===== config.mk =====
export PLATFORM = ihp-sg13g2
export DESIGN_NAME = cache_ctrl
export DESIGN_NICKNAME = d
export VERILOG_FILES = /design/src/rtl/cache_ctrl.sv
export SDC_FILE = /design/constraint.sdc
export NUM_CORES = 1
export LEC_CHECK = 0
export BUFFER_PORTS_ARGS = -buffer_cell sg13g2_buf_2
export CAP_MARGIN = 20
export CORE_ASPECT_RATIO = 0.6
export CORE_MARGIN = 30
export CORE_UTILIZATION = 45
export CTS_CLUSTER_SIZE = 6
export DETAILED_ROUTE_END_ITERATION = 8
export GPL_TIMING_DRIVEN = 0
export HOLD_SLACK_MARGIN = 0.03
export PLACE_DENSITY_LB_ADDON = 0.25
export SETUP_SLACK_MARGIN = 0.5
export SYNTH_ARGS = -nofsm -noshare
export SYNTH_HDL_FRONTEND = slang
export SYNTH_SLANG_ARGS = --single-unit

===== constraint.sdc =====
create_clock -name clk -period 2.55 [get_ports clk]
set_input_delay 0.255 -clock clk [delete_from_list [all_inputs] [get_ports clk]]
set_output_delay 0.255 -clock clk [all_outputs]
set_load 0.02 [all_outputs]

===== src/rtl/cache_ctrl.sv =====
// Direct-mapped write-back cache controller: 8 lines x 32 bytes in an external SRAM,
// backed by an external SDRAM. Tag/valid/dirty state lives here, one register set per line.
module cache_ctrl #(
    parameter int SD_RD_LAT  = 2,
    parameter int NUM_LINES  = 8,
    parameter int LINE_WORDS = 32
) (
    input  logic        clk,
    input  logic        rst,
    input  logic        cs,
    input  logic        wr_rd,
    input  logic [15:0] Address,
    input  logic [7:0]  DIn,
    output logic [7:0]  DOut,
    output logic        rdy,
    output logic [7:0]  sram_addr,
    output logic [7:0]  sram_din,
    input  logic [7:0]  sram_dout,
    output logic        sram_we,
    output logic [15:0] sd_addr,
    output logic [7:0]  sd_dout,
    input  logic [7:0]  sd_din,
    output logic        sd_mstrb,
    output logic        sd_wr_rd
);

    localparam int IDX_W = $clog2(NUM_LINES);
    localparam int OFF_W = $clog2(LINE_WORDS);
    localparam int TAG_W = 16 - IDX_W - OFF_W;
    localparam logic [OFF_W-1:0] CNT_LAST = OFF_W'(LINE_WORDS - 1);
    localparam logic [2:0]       LAT      = 3'(SD_RD_LAT);

    typedef enum logic [3:0] {
        S_IDLE,
        S_COMPARE,
        S_WR,
        S_RD,
        S_RDCAP,
        S_WB_A,
        S_WB_B,
        S_FILL_ISSUE,
        S_FILL_WAIT
    } state_t;

    state_t            r_state;
    logic              r_cs_q;
    logic [TAG_W-1:0]  r_tag;
    logic [IDX_W-1:0]  r_idx;
    logic [OFF_W-1:0]  r_off;
    logic              r_wr;
    logic [7:0]        r_din;
    logic [OFF_W-1:0]  r_cnt;
    logic [2:0]        r_lat;

    logic [7:0]        r_dout;
    logic              r_rdy;
    logic [7:0]        r_sram_addr;
    logic [7:0]        r_sram_din;
    logic              r_sram_we;
    logic [15:0]       r_sd_addr;
    logic [7:0]        r_sd_dout;
    logic              r_sd_mstrb;
    logic              r_sd_wr_rd;

    logic [NUM_LINES-1:0] w_valid;
    logic [NUM_LINES-1:0] w_dirty;
    logic [TAG_W-1:0]     w_tags [NUM_LINES];

    logic             w_req;
    logic             w_hit;
    logic             w_wr_done;
    logic             w_wb_done;
    logic             w_fill_capture;
    logic             w_fill_done;
    logic [OFF_W-1:0] w_cnt_inc;

    assign w_req          = cs & ~r_cs_q;
    assign w_hit          = w_valid[r_idx] && (w_tags[r_idx] == r_tag);
    assign w_cnt_inc      = r_cnt + OFF_W'(1);
    assign w_wr_done      = (r_state == S_WR);
    assign w_wb_done      = (r_state == S_WB_B) && (r_cnt == CNT_LAST);
    assign w_fill_capture = (r_state == S_FILL_WAIT) && (r_lat == LAT);
    assign w_fill_done    = w_fill_capture && (r_cnt == CNT_LAST);

    // Per-line bookkeeping; only the line selected by the latched index ever changes.
    genvar gi;
    generate
        for (gi = 0; gi < NUM_LINES; gi++) begin : g_line
            logic             r_line_valid;
            logic             r_line_dirty;
            logic [TAG_W-1:0] r_line_tag;
            logic             w_sel;

            assign w_sel       = (r_idx == IDX_W'(gi));
            assign w_valid[gi] = r_line_valid;
            assign w_dirty[gi] = r_line_dirty;
            assign w_tags[gi]  = r_line_tag;

            always_ff @(posedge clk) begin
                if (rst) begin
                    r_line_valid <= 1'b0;
                    r_line_dirty <= 1'b0;
                    r_line_tag   <= '0;
                end else if (w_sel) begin
                    if (w_fill_done) begin
                        r_line_tag   <= r_tag;
                        r_line_valid <= 1'b1;
                        r_line_dirty <= 1'b0;
                    end else if (w_wb_done) begin
                        r_line_dirty <= 1'b0;
                    end else if (w_wr_done) begin
                        r_line_dirty <= 1'b1;
                    end
                end
            end
        end
    endgenerate

    always_ff @(posedge clk) begin
        if (rst) begin
            r_state     <= S_IDLE;
            r_cs_q      <= 1'b0;
            r_tag       <= '0;
            r_idx       <= '0;
            r_off       <= '0;
            r_wr        <= 1'b0;
            r_din       <= '0;
            r_cnt       <= '0;
            r_lat       <= '0;
            r_dout      <= '0;
            r_rdy       <= 1'b1;
            r_sram_addr <= '0;
            r_sram_din  <= '0;
            r_sram_we   <= 1'b0;
            r_sd_addr   <= '0;
            r_sd_dout   <= '0;
            r_sd_mstrb  <= 1'b0;
            r_sd_wr_rd  <= 1'b0;
        end else begin
            r_cs_q     <= cs;
            r_sram_we  <= 1'b0;
            r_sd_mstrb <= 1'b0;
            case (r_state)
                S_IDLE: begin
                    if (w_req) begin
                        r_tag   <= Address[15:IDX_W+OFF_W];
                        r_idx   <= Address[IDX_W+OFF_W-1:OFF_W];
                        r_off   <= Address[OFF_W-1:0];
                        r_wr    <= wr_rd;
                        r_din   <= DIn;
                        r_rdy   <= 1'b0;
                        r_state <= S_COMPARE;
                    end
                end
                S_COMPARE: begin
                    r_cnt <= '0;
                    if (w_hit) begin
                        r_sram_addr <= {r_idx, r_off};
                        if (r_wr) begin
                            r_sram_we  <= 1'b1;
                            r_sram_din <= r_din;
                            r_state    <= S_WR;
                        end else begin
                            r_state <= S_RD;
                        end
                    end else if (w_valid[r_idx] && w_dirty[r_idx]) begin
                        r_sram_addr <= {r_idx, {OFF_W{1'b0}}};
                        r_state     <= S_WB_A;
                    end else begin
                        r_state <= S_FILL_ISSUE;
                    end
                end
                S_WR: begin
                    r_rdy   <= 1'b1;
                    r_state <= S_IDLE;
                end
                S_RD: begin
                    r_state <= S_RDCAP;
                end
                S_RDCAP: begin
                    r_dout  <= sram_dout;
                    r_rdy   <= 1'b1;
                    r_state <= S_IDLE;
                end
                S_WB_A: begin
                    r_state <= S_WB_B;
                end
                // The SRAM byte addressed in WB_A is on sram_dout now; ship it and
                // point the SRAM at the next byte so every word costs two cycles.
                S_WB_B: begin
                    r_sd_mstrb <= 1'b1;
                    r_sd_wr_rd <= 1'b1;
                    r_sd_addr  <= {w_tags[r_idx], r_idx, r_cnt};
                    r_sd_dout  <= sram_dout;
                    if (r_cnt == CNT_LAST) begin
                        r_cnt   <= '0;
                        r_state <= S_FILL_ISSUE;
                    end else begin
                        r_cnt       <= w_cnt_inc;
                        r_sram_addr <= {r_idx, w_cnt_inc};
                        r_state     <= S_WB_A;
                    end
                end
                S_FILL_ISSUE: begin
                    r_sd_mstrb <= 1'b1;
                    r_sd_wr_rd <= 1'b0;
                    r_sd_addr  <= {r_tag, r_idx, r_cnt};
                    r_lat      <= '0;
                    r_state    <= S_FILL_WAIT;
                end
                // sd_din is valid in the SD_RD_LAT-th cycle after the strobe cycle; the
                // edge that captures it also issues the next read, giving LAT+1 cycles/word.
                S_FILL_WAIT: begin
                    if (w_fill_capture) begin
                        r_sram_we   <= 1'b1;
                        r_sram_addr <= {r_idx, r_cnt};
                        r_sram_din  <= sd_din;
                        r_lat       <= '0;
                        if (r_cnt == CNT_LAST) begin
                            r_cnt   <= '0;
                            r_state <= S_COMPARE;
                        end else begin
                            r_cnt      <= w_cnt_inc;
                            r_sd_mstrb <= 1'b1;
                            r_sd_wr_rd <= 1'b0;
                            r_sd_addr  <= {r_tag, r_idx, w_cnt_inc};
                        end
                    end else begin
                        r_lat <= r_lat + 3'd1;
                    end
                end
                default: begin
                    r_state <= S_IDLE;
                end
            endcase
        end
    end

    assign DOut      = r_dout;
    assign rdy       = r_rdy;
    assign sram_addr = r_sram_addr;
    assign sram_din  = r_sram_din;
    assign sram_we   = r_sram_we;
    assign sd_addr   = r_sd_addr;
    assign sd_dout   = r_sd_dout;
    assign sd_mstrb  = r_sd_mstrb;
    assign sd_wr_rd  = r_sd_wr_rd;

endmodule


* After elaboration in Yosys (flattened, before gate mapping)
Index checks and enable logic that the tools add are counted.
Word-level totals: register bits 170, input port bits 44, output and inout port bits 52, word-level logic and storage cells 160
Cells by class: $add $sub $neg 2, $lt $le $gt $ge 2, equal/unequal tests 26, muxes and demuxes 47, bitwise logic cells 3, reduce and logical (&&, ||, !) cells 38
Operator list (count):
- 2-to-1 mux 8 bit | 9
- one-hot mux 16 bit (3 select lines) | 1
- AND reduction 2 bit | 19
- 2-to-1 mux 16 bit | 2
- one-hot mux 4 bit (7 select lines) | 1
- binary-select mux 8 bit (select 3 bit) | 1
- one-hot mux 8 bit (3 select lines) | 1
- equality test 4 x 3 -> 1 bit, second input constant | 4
- 2-to-1 mux 4 bit | 4
- one-hot mux 8 bit (2 select lines) | 1
- one-hot mux 5 bit (3 select lines) | 1
- 2-to-1 mux 1 bit | 14
- equality test 3 bit, second input constant | 4
- != test 2 bit, second input constant | 6
- 2-to-1 mux 5 bit | 2
- equality test 3 x 2 -> 1 bit, second input constant | 3
- nonzero test 3 bit | 3
- equality test 4 x 2 -> 1 bit, second input constant | 2
- equality test 8 bit | 1
- AND reduction 4 bit | 2
- binary-select mux 1 bit (select 3 bit) | 2
- one-hot mux 1 bit (2 select lines) | 3
- one-hot mux 3 bit (2 select lines) | 1
- AND reduction 3 bit | 2
- other kinds (21) | 29

* Depth between registers and ports, before layout
Gate-level depths: netlist of run 1.
word-level depth 8, depth in mapped cells 14, mapped depth without buffers 9

* Least setup slack after synthesis of run 1
OpenSTA, ideal clock, no wires.
path kind flip-flop to flip-flop, start point register r_idx[1], end point register r_sram_addr[3] (netlist: sram_addr[3]), setup time 0.122 ns, arrival 1.528 ns, data required time 2.428 ns, slack 0.901 ns, cell stages (with the launch flop) 13, buffers on the path 3, clock period less this slack 1.649 ns, cell sequence dfrbpq_1 -> buf_16 -> buf_16 -> mux2_1 -> mux4_1 -> xnor2_1 -> and2_1 -> and4_1 -> and3_1 -> buf_4 -> and4_1 -> a221oi_1 -> a21oi_2
On the way: longest elaborated chain between the ends 8, elaborated cells between the ends (all ways) 15, classes of those cells 2 x eq/ne; 9 x mux; 1 x bitwise; 3 x reduce/logical
RTL lines:
- start, declared | RTL line 48 | logic [IDX_W-1:0] r_idx;
- start signal, assigned | RTL line 147 | r_idx <= Address[IDX_W+OFF_W-1:OFF_W];
- inverter 3 -> 4 bit (not written as such) | RTL line 78 | assign w_hit = w_valid[r_idx] && (w_tags[r_idx] == r_tag);
- binary-select mux 8 bit (select 3 bit) | RTL line 78
- 2-to-1 mux 8 bit (not written as such) (2 in a row) | RTL line 78
- equality test 8 bit | RTL line 78
- logical AND 1 bit | RTL line 78
- != test 3 bit (no source line) / 2-to-1 mux 8 bit (equally long branches)
- AND reduction 4 bit (no source line) / one-hot mux 8 bit (3 select lines) (equally long branches)
- end signal, assigned | RTL line 158 | r_sram_addr <= {r_idx, r_off};
- end signal, assigned | RTL line 167 | r_sram_addr <= {r_idx, {OFF_W{1'b0}}};
- end signal, assigned | RTL line 200 | r_sram_addr <= {r_idx, w_cnt_inc};
- end, declared | RTL line 57 | logic [7:0] r_sram_addr;
Parallel ways exist; a longest one is shown, timed or not. The select of a mux whose other input is x is not followed. A chain may end at the register's enable or synchronous reset.

* Worst setup path in the final report of run 1
start point register r_idx[1], end point register r_sram_addr[4] (netlist: sram_addr[4])
Same word-level chain as after synthesis.

==> metrics, run 1 <==
ys flop type dfrbpq_1; Worst Setup End Kind register; pins over their fanout limit 1; Rows 38; CTS Sinks 170; Ant. Diodes 0; DP Wirelength approximately 35,000 um; Mapped Area 0.0162 mm^2; worst skew pair latency about 0.37 ns; failing checks fanout limit; vias per std cell roughly 5.7; CP bufs+invs 5; actual slew at the worst max-slew pin 0.343 ns; worst hold margin 0.0577 ns; Clock Tree Buf Depth 3; Max-cap violations 0; final setup violation count 0; Clk pin slew, worst setup/hold paths 0.03 ns; IO Port Bufs 94; final setup TNS 0 ns; max reg flops 64; P per Cell Area 336 mW/mm^2; unrepaired setup endpoints after global routing true; final period utilization 79.9%; Nets 1,451; DRC 0; Worst EP required 2.79 ns; total CTS buffers 49; drt wl/cell 31.1 um; Yosys warnings 1; CTS tree built; Mapped Cells 975; # IOs 96; Total Routing Usage GR 8.92%; first-pass GRT wire length 62,600 um; H-tree depth 5; Lkg Pwr about 1000 nW; initial antenna violation count 0; Worst path slowest cell mux4_1; Final Wtd Congestion 0.567; first drt pass iteration count 4; pin count of the biggest net entering global routing 17; vias in the first global route a little over 8k; share of cells above drive strength 1 18.2%; Worst Hold Class in2reg; fmax 491 MHz; Yosys reg bits 170; die width slightly above 300 um; most used cell along the critical path buf_16; Critical Path Start Type register; endpoints failing hold 0; Final min period 2.04 ns; # Taps 0; status finished with violations; Max FO, Critical Path 8; P&R area growth vs syn 31.4%; crit path kind reg2reg; clock root cell buf_8; total number of vias just over 8k; max incr delay on CP 0.22 ns; initial detailed-routing violation count roughly 480; Distinct cells, synth 38; die area around 0.063 mm^2; Initial Utilization between 40 and 50%; Final Skew 0.00862 ns; Syn Area/Cell 16.6 um^2; Top reg by flops g_line.r_line_tag; Worst Path Arrival 2.28 ns; Max-slew headroom between 80 and 90%; Antenna Nets Post-Route 0; max-slew violation count 0; worst vdd ir between 0.006 and 0.007 V; worst-path cell chain buf_16 -> buf_16 -> buf_16 -> mux2_1 -> mux4_1 -> xnor2_1 -> and2_1 -> and4_1 -> and3_1 -> buf_8 -> buf_16 -> nand4_1 -> and3_1 -> nor3_2; register area share after synthesis 51.5%; Overflow after GRT 0; Die H roughly 210 um; core area 0.0351 mm^2; cell family with most CP delay simple AND/OR/NAND/NOR gates; routed wire length 44,000 um
==> report_power, final <==
group          switching (mW)  internal (mW)
combinational           0.359          0.277
sequential             0.0252           3.69
clock                   0.910           1.87
total                    1.29           5.84
==> final cells by class <==
type / instances / area, um^2
Timing Repair Buffer: 212 / 2170
Fill cell: 1861 / 13800
Sequential cell: 170 / 8330
Multi-Input combinational cell: 703 / 6840
Buffer: 83 / 1020
Inverter: 18 / 103
Clock inverter: 10 / 54.4
Clock buffer: 49 / 1500
Tie cell: 170 / 1230
==> synthesized netlist by cell type, types with 13 or more instances <==
master / count / area [um^2]
a21oi_1: 166 / 1510
and2_1: 22 / 200
buf_1: 49 / 356
buf_4: 13 / 189
dfrbpq_1: 170 / 8330
inv_1: 17 / 92.5
mux2_1: 35 / 635
nand2_1: 229 / 1660
nand2b_1: 21 / 191
nand3_1: 19 / 172
nor2_1: 58 / 421
nor2b_1: 17 / 154
o21ai_1: 26 / 236
==> cell usage in the layout (no fill, tap or decap), types with 15 or more instances in the layout <==
cell      count
nor2b_1      15
nand3_1      19
buf_1       125
nand2_2      15
nand2_1     226
nor2_1       58
buf_4        17
o21ai_1      26
buf_16       25
nand2b_1     20
mux2_1       33
buf_2       119
tiehi       170
and2_1       22
inv_1        27
a21oi_1     162
buf_8        52
dfrbpq_1    169
==> worst min-delay path: cells and delay by family <==
kind,cells,cell delay (ns)
AOI/OAI and AO/OA,1,0.05
buffers and inverters,1,0.06
and+or+nand+nor,1,0.03
==> metal layers <==
metal   GRT usage [%]  vias up  wire length [um]
Metal5         0.0431        -               352
Metal4          0.193       21              1490
Metal3           17.8      260             23500
Metal2           17.5     3679             18600
Metal1              -     4109                 -
==> timing repair <==
| item | 4_1_cts | 5_1_grt |
|---|---|---|
| endpoints found under the setup margin | 82 | 103 |
| gates resized for setup | 42 | 46 |
| pin swaps | 19 | 23 |
| hold endpoints to repair | 6 | 1 |
| hold buffers | 5 | 1 |
| setup buffers | 15 | 30 |
==> final timing paths <==
path,startpoint,end,slack [ns],depth (start not counted)
min reg2reg,g_line[6].r_line_dirty,g_line[6].r_line_dirty,0.29,2
min,Address[14],r_tag[6],0.06,3
max reg2reg,r_idx[1],sram_addr[4],0.51,14
max,r_idx[1],sram_addr[4],0.51,14
==> kinds of logic (layout without fill, tap and decap cells) <==
| group | count (synthesis) | after routing | synth area share (%) |
|---|---|---|---|
| compound gates | 209 | 209 | 12.1 |
| simple gates | 438 | 438 | 22.4 |
| flops | 170 | 170 | 51.5 |
| buf+inv | 101 | 372 | 6.53 |
| mux | 46 | 46 | 6.52 |
| other cells | 1 | 170 | 0.0449 |
| xor+xnor | 10 | 10 | 0.897 |
==> through the flow <==
stage | cells | setup WS [ns] | cell area, um^2 | total power [mW] | utilization, %
2_1_floorplan | 1144 | 0.901 | 17400 | 4.09 | -
3_3_place_gp | 1238 | 0.579 | 18300 | 4.24 | 52.0
3_5_place_dp | 1305 | -0.229 | 18700 | 4.29 | 53.4
4_1_cts | 1384 | 0.508 | 20700 | 7.09 | 59.0
5_1_grt | 1415 | 0.450 | 21300 | 7.32 | 60.6
6_report | 1415 | 0.514 | 21300 | 7.13 | 60.6
(Power assumes the default switching activity.)
==> run 2, diff against run 1 <==
- clock period: 2.55 -> 1.7 ns (I/O delays scaled with it)
==> metrics, run 2 (synthesis gave the netlist of run 1 again) <==
cell area after layout approximately 0.026 mm^2; DP Wirelength approximately 34,000 um; crit path kind reg2reg; endpoints failing hold 0; # Taps 0; IO Port Bufs 94; worst skew pair latency 0.39 ns; Total Routing Usage GR between 10% and 20%; vias in the first global route 9,227; max-slew violation count 0; pins over their fanout limit 1; Max-slew headroom 84.6%; Lkg Pwr 851 nW; final core utilization approximately three quarters; Critical Path Start Type register; first drt pass iteration count 5; status finished with violations; Final Wtd Congestion roughly 0.57; P per Cell Area 435 mW/mm^2; Worst Path Arrival 2.31 ns; Initial Utilization 46.1%; Worst EP required 1.95 ns; Antenna Nets Post-Route 0; Nets 1,571; max reg flops 64; R2R Setup Slk -0.36 ns; Rows 38; total CTS buffers 49; total number of vias approximately 9k; commonest non-fill, non-tap cell in the layout tiehi; failing checks fanout limit, setup timing; # IOs 96; H-tree depth 5; unrepaired setup endpoints after global routing true; pin count of the biggest net entering global routing 17; Final min period 2.06 ns; Clk pin slew, worst setup/hold paths 0.03 ns; CTS tree built; fillcell total between 1k and 1.5k; Max FO, Critical Path 6; die area 0.0630 mm^2; core area 0.0351 mm^2; initial antenna violation count 0; fmax between 400 and 500 MHz; clock root cell buf_8; actual slew at the worst max-slew pin between 0.3 and 0.4 ns; Die H 207 um; first-pass GRT wire length 71,400 um; Clock Tree Buf Depth 3; final period utilization 121%; dpl ws -0.999 ns; Overflow after GRT 0; Worst Setup End Kind register; DRC 0; placed insts between 1k and 1.5k; Final Skew 0.0125 ns; die width 305 um; post-route worst setup slack -0.359 ns; Worst Hold Class in2reg; worst vdd ir ~0.0075 V; final setup violation count 110; routed wire length 52,000 um; CTS Sinks 170; vias per std cell 5.93; Ant. Diodes 0; Max-cap violations 0; non-filler cells in the finished layout 1,535; Placed Area 0.0189 mm^2; share of cells above drive strength 1 41.4%; Top reg by flops g_line.r_line_tag; initial detailed-routing violation count about 690; PnR Total Power approximately 11 mW; commonest cells after routing, fill and taps aside tiehi (170), dfrbpq_1 (167), nand2_2 (157), buf_1 (129); drt wl/cell 33.8 um; P&R area growth vs syn 59.3%
run 2: worst paths after layout:
kind | startpoint | end | cells past startpoint
setup / recovery | r_idx[0] | sram_addr[0] | 15
hold / removal | rst | g_line[2].r_line_dirty | 4
setup reg to reg | r_idx[0] | sram_addr[0] | 15
hold reg to reg | g_line[5].r_line_valid | g_line[5].r_line_valid | 2
run 2: power by group:
group | internal, mW | switching, mW
combinational | 0.698 | 0.692
sequential | 5.54 | 0.0406
clock | 2.81 | 1.43
total | 9.05 | 2.16
run 2: layer usage:
layer	up-vias	wire [um]	global-route usage (%)
Metal5	-	783	0.340
Metal3	432	25100	18.9
Metal1	4353	-	-
Metal4	42	2590	0.227
Metal2	4281	23500	21.3
run 2: final cells by class:
| cell class | count | area [um^2] | area share (%) |
|---|---|---|---|
| plain buffers | 83 | 1530 | 5.92 |
| flip-flops and latches | 170 | 8330 | 32.3 |
| inverters | 18 | 103 | 0.401 |
| clock buffers | 49 | 1500 | 5.84 |
| tie cells | 170 | 1230 | 4.79 |
| repair buffers | 332 | 4880 | 18.9 |
| clock inverters | 10 | 54.4 | 0.211 |
| multi-input cells | 703 | 8130 | 31.6 |
run 2: metrics by stage:
| step | hold WS [ns] | TNS (ns) |
|---|---|---|
| 2_1_floorplan | 0.260 | 0 |
| 4_1_cts | 0.0758 | -4.07 |
| 6_report | 0.120 | -15.21 |
| 5_1_grt | 0.0855 | -22.47 |
| 3_3_place_gp | 0.277 | -2.38 |
| 3_5_place_dp | 0.280 | -53.50 |
run 2: what timing repair did:
action | CTS | global route
setup buffers | 99 | 37
hold endpoints to repair | 43 | 0
gates resized for setup | 422 | 154
cloned | 0 | 0
setup endpoints to repair | 168 | 168
hold buffers | 35 | 0
pin swaps | 141 | 101
run 2: critical path: stages, from the launching register on:
cell and delay [ns]:
dfrbpq_1 0.19, buf_8 0.09, buf_16 0.07, buf_16 0.07, mux4_1 0.22, mux2_1 0.17, xnor2_1 0.13, and2_1 0.12
and4_1 0.20, and3_1 0.16, buf_8 0.09, buf_16 0.07, buf_2 0.07, nand3_1 0.07, a21o_1 0.12, o21ai_1 0.09
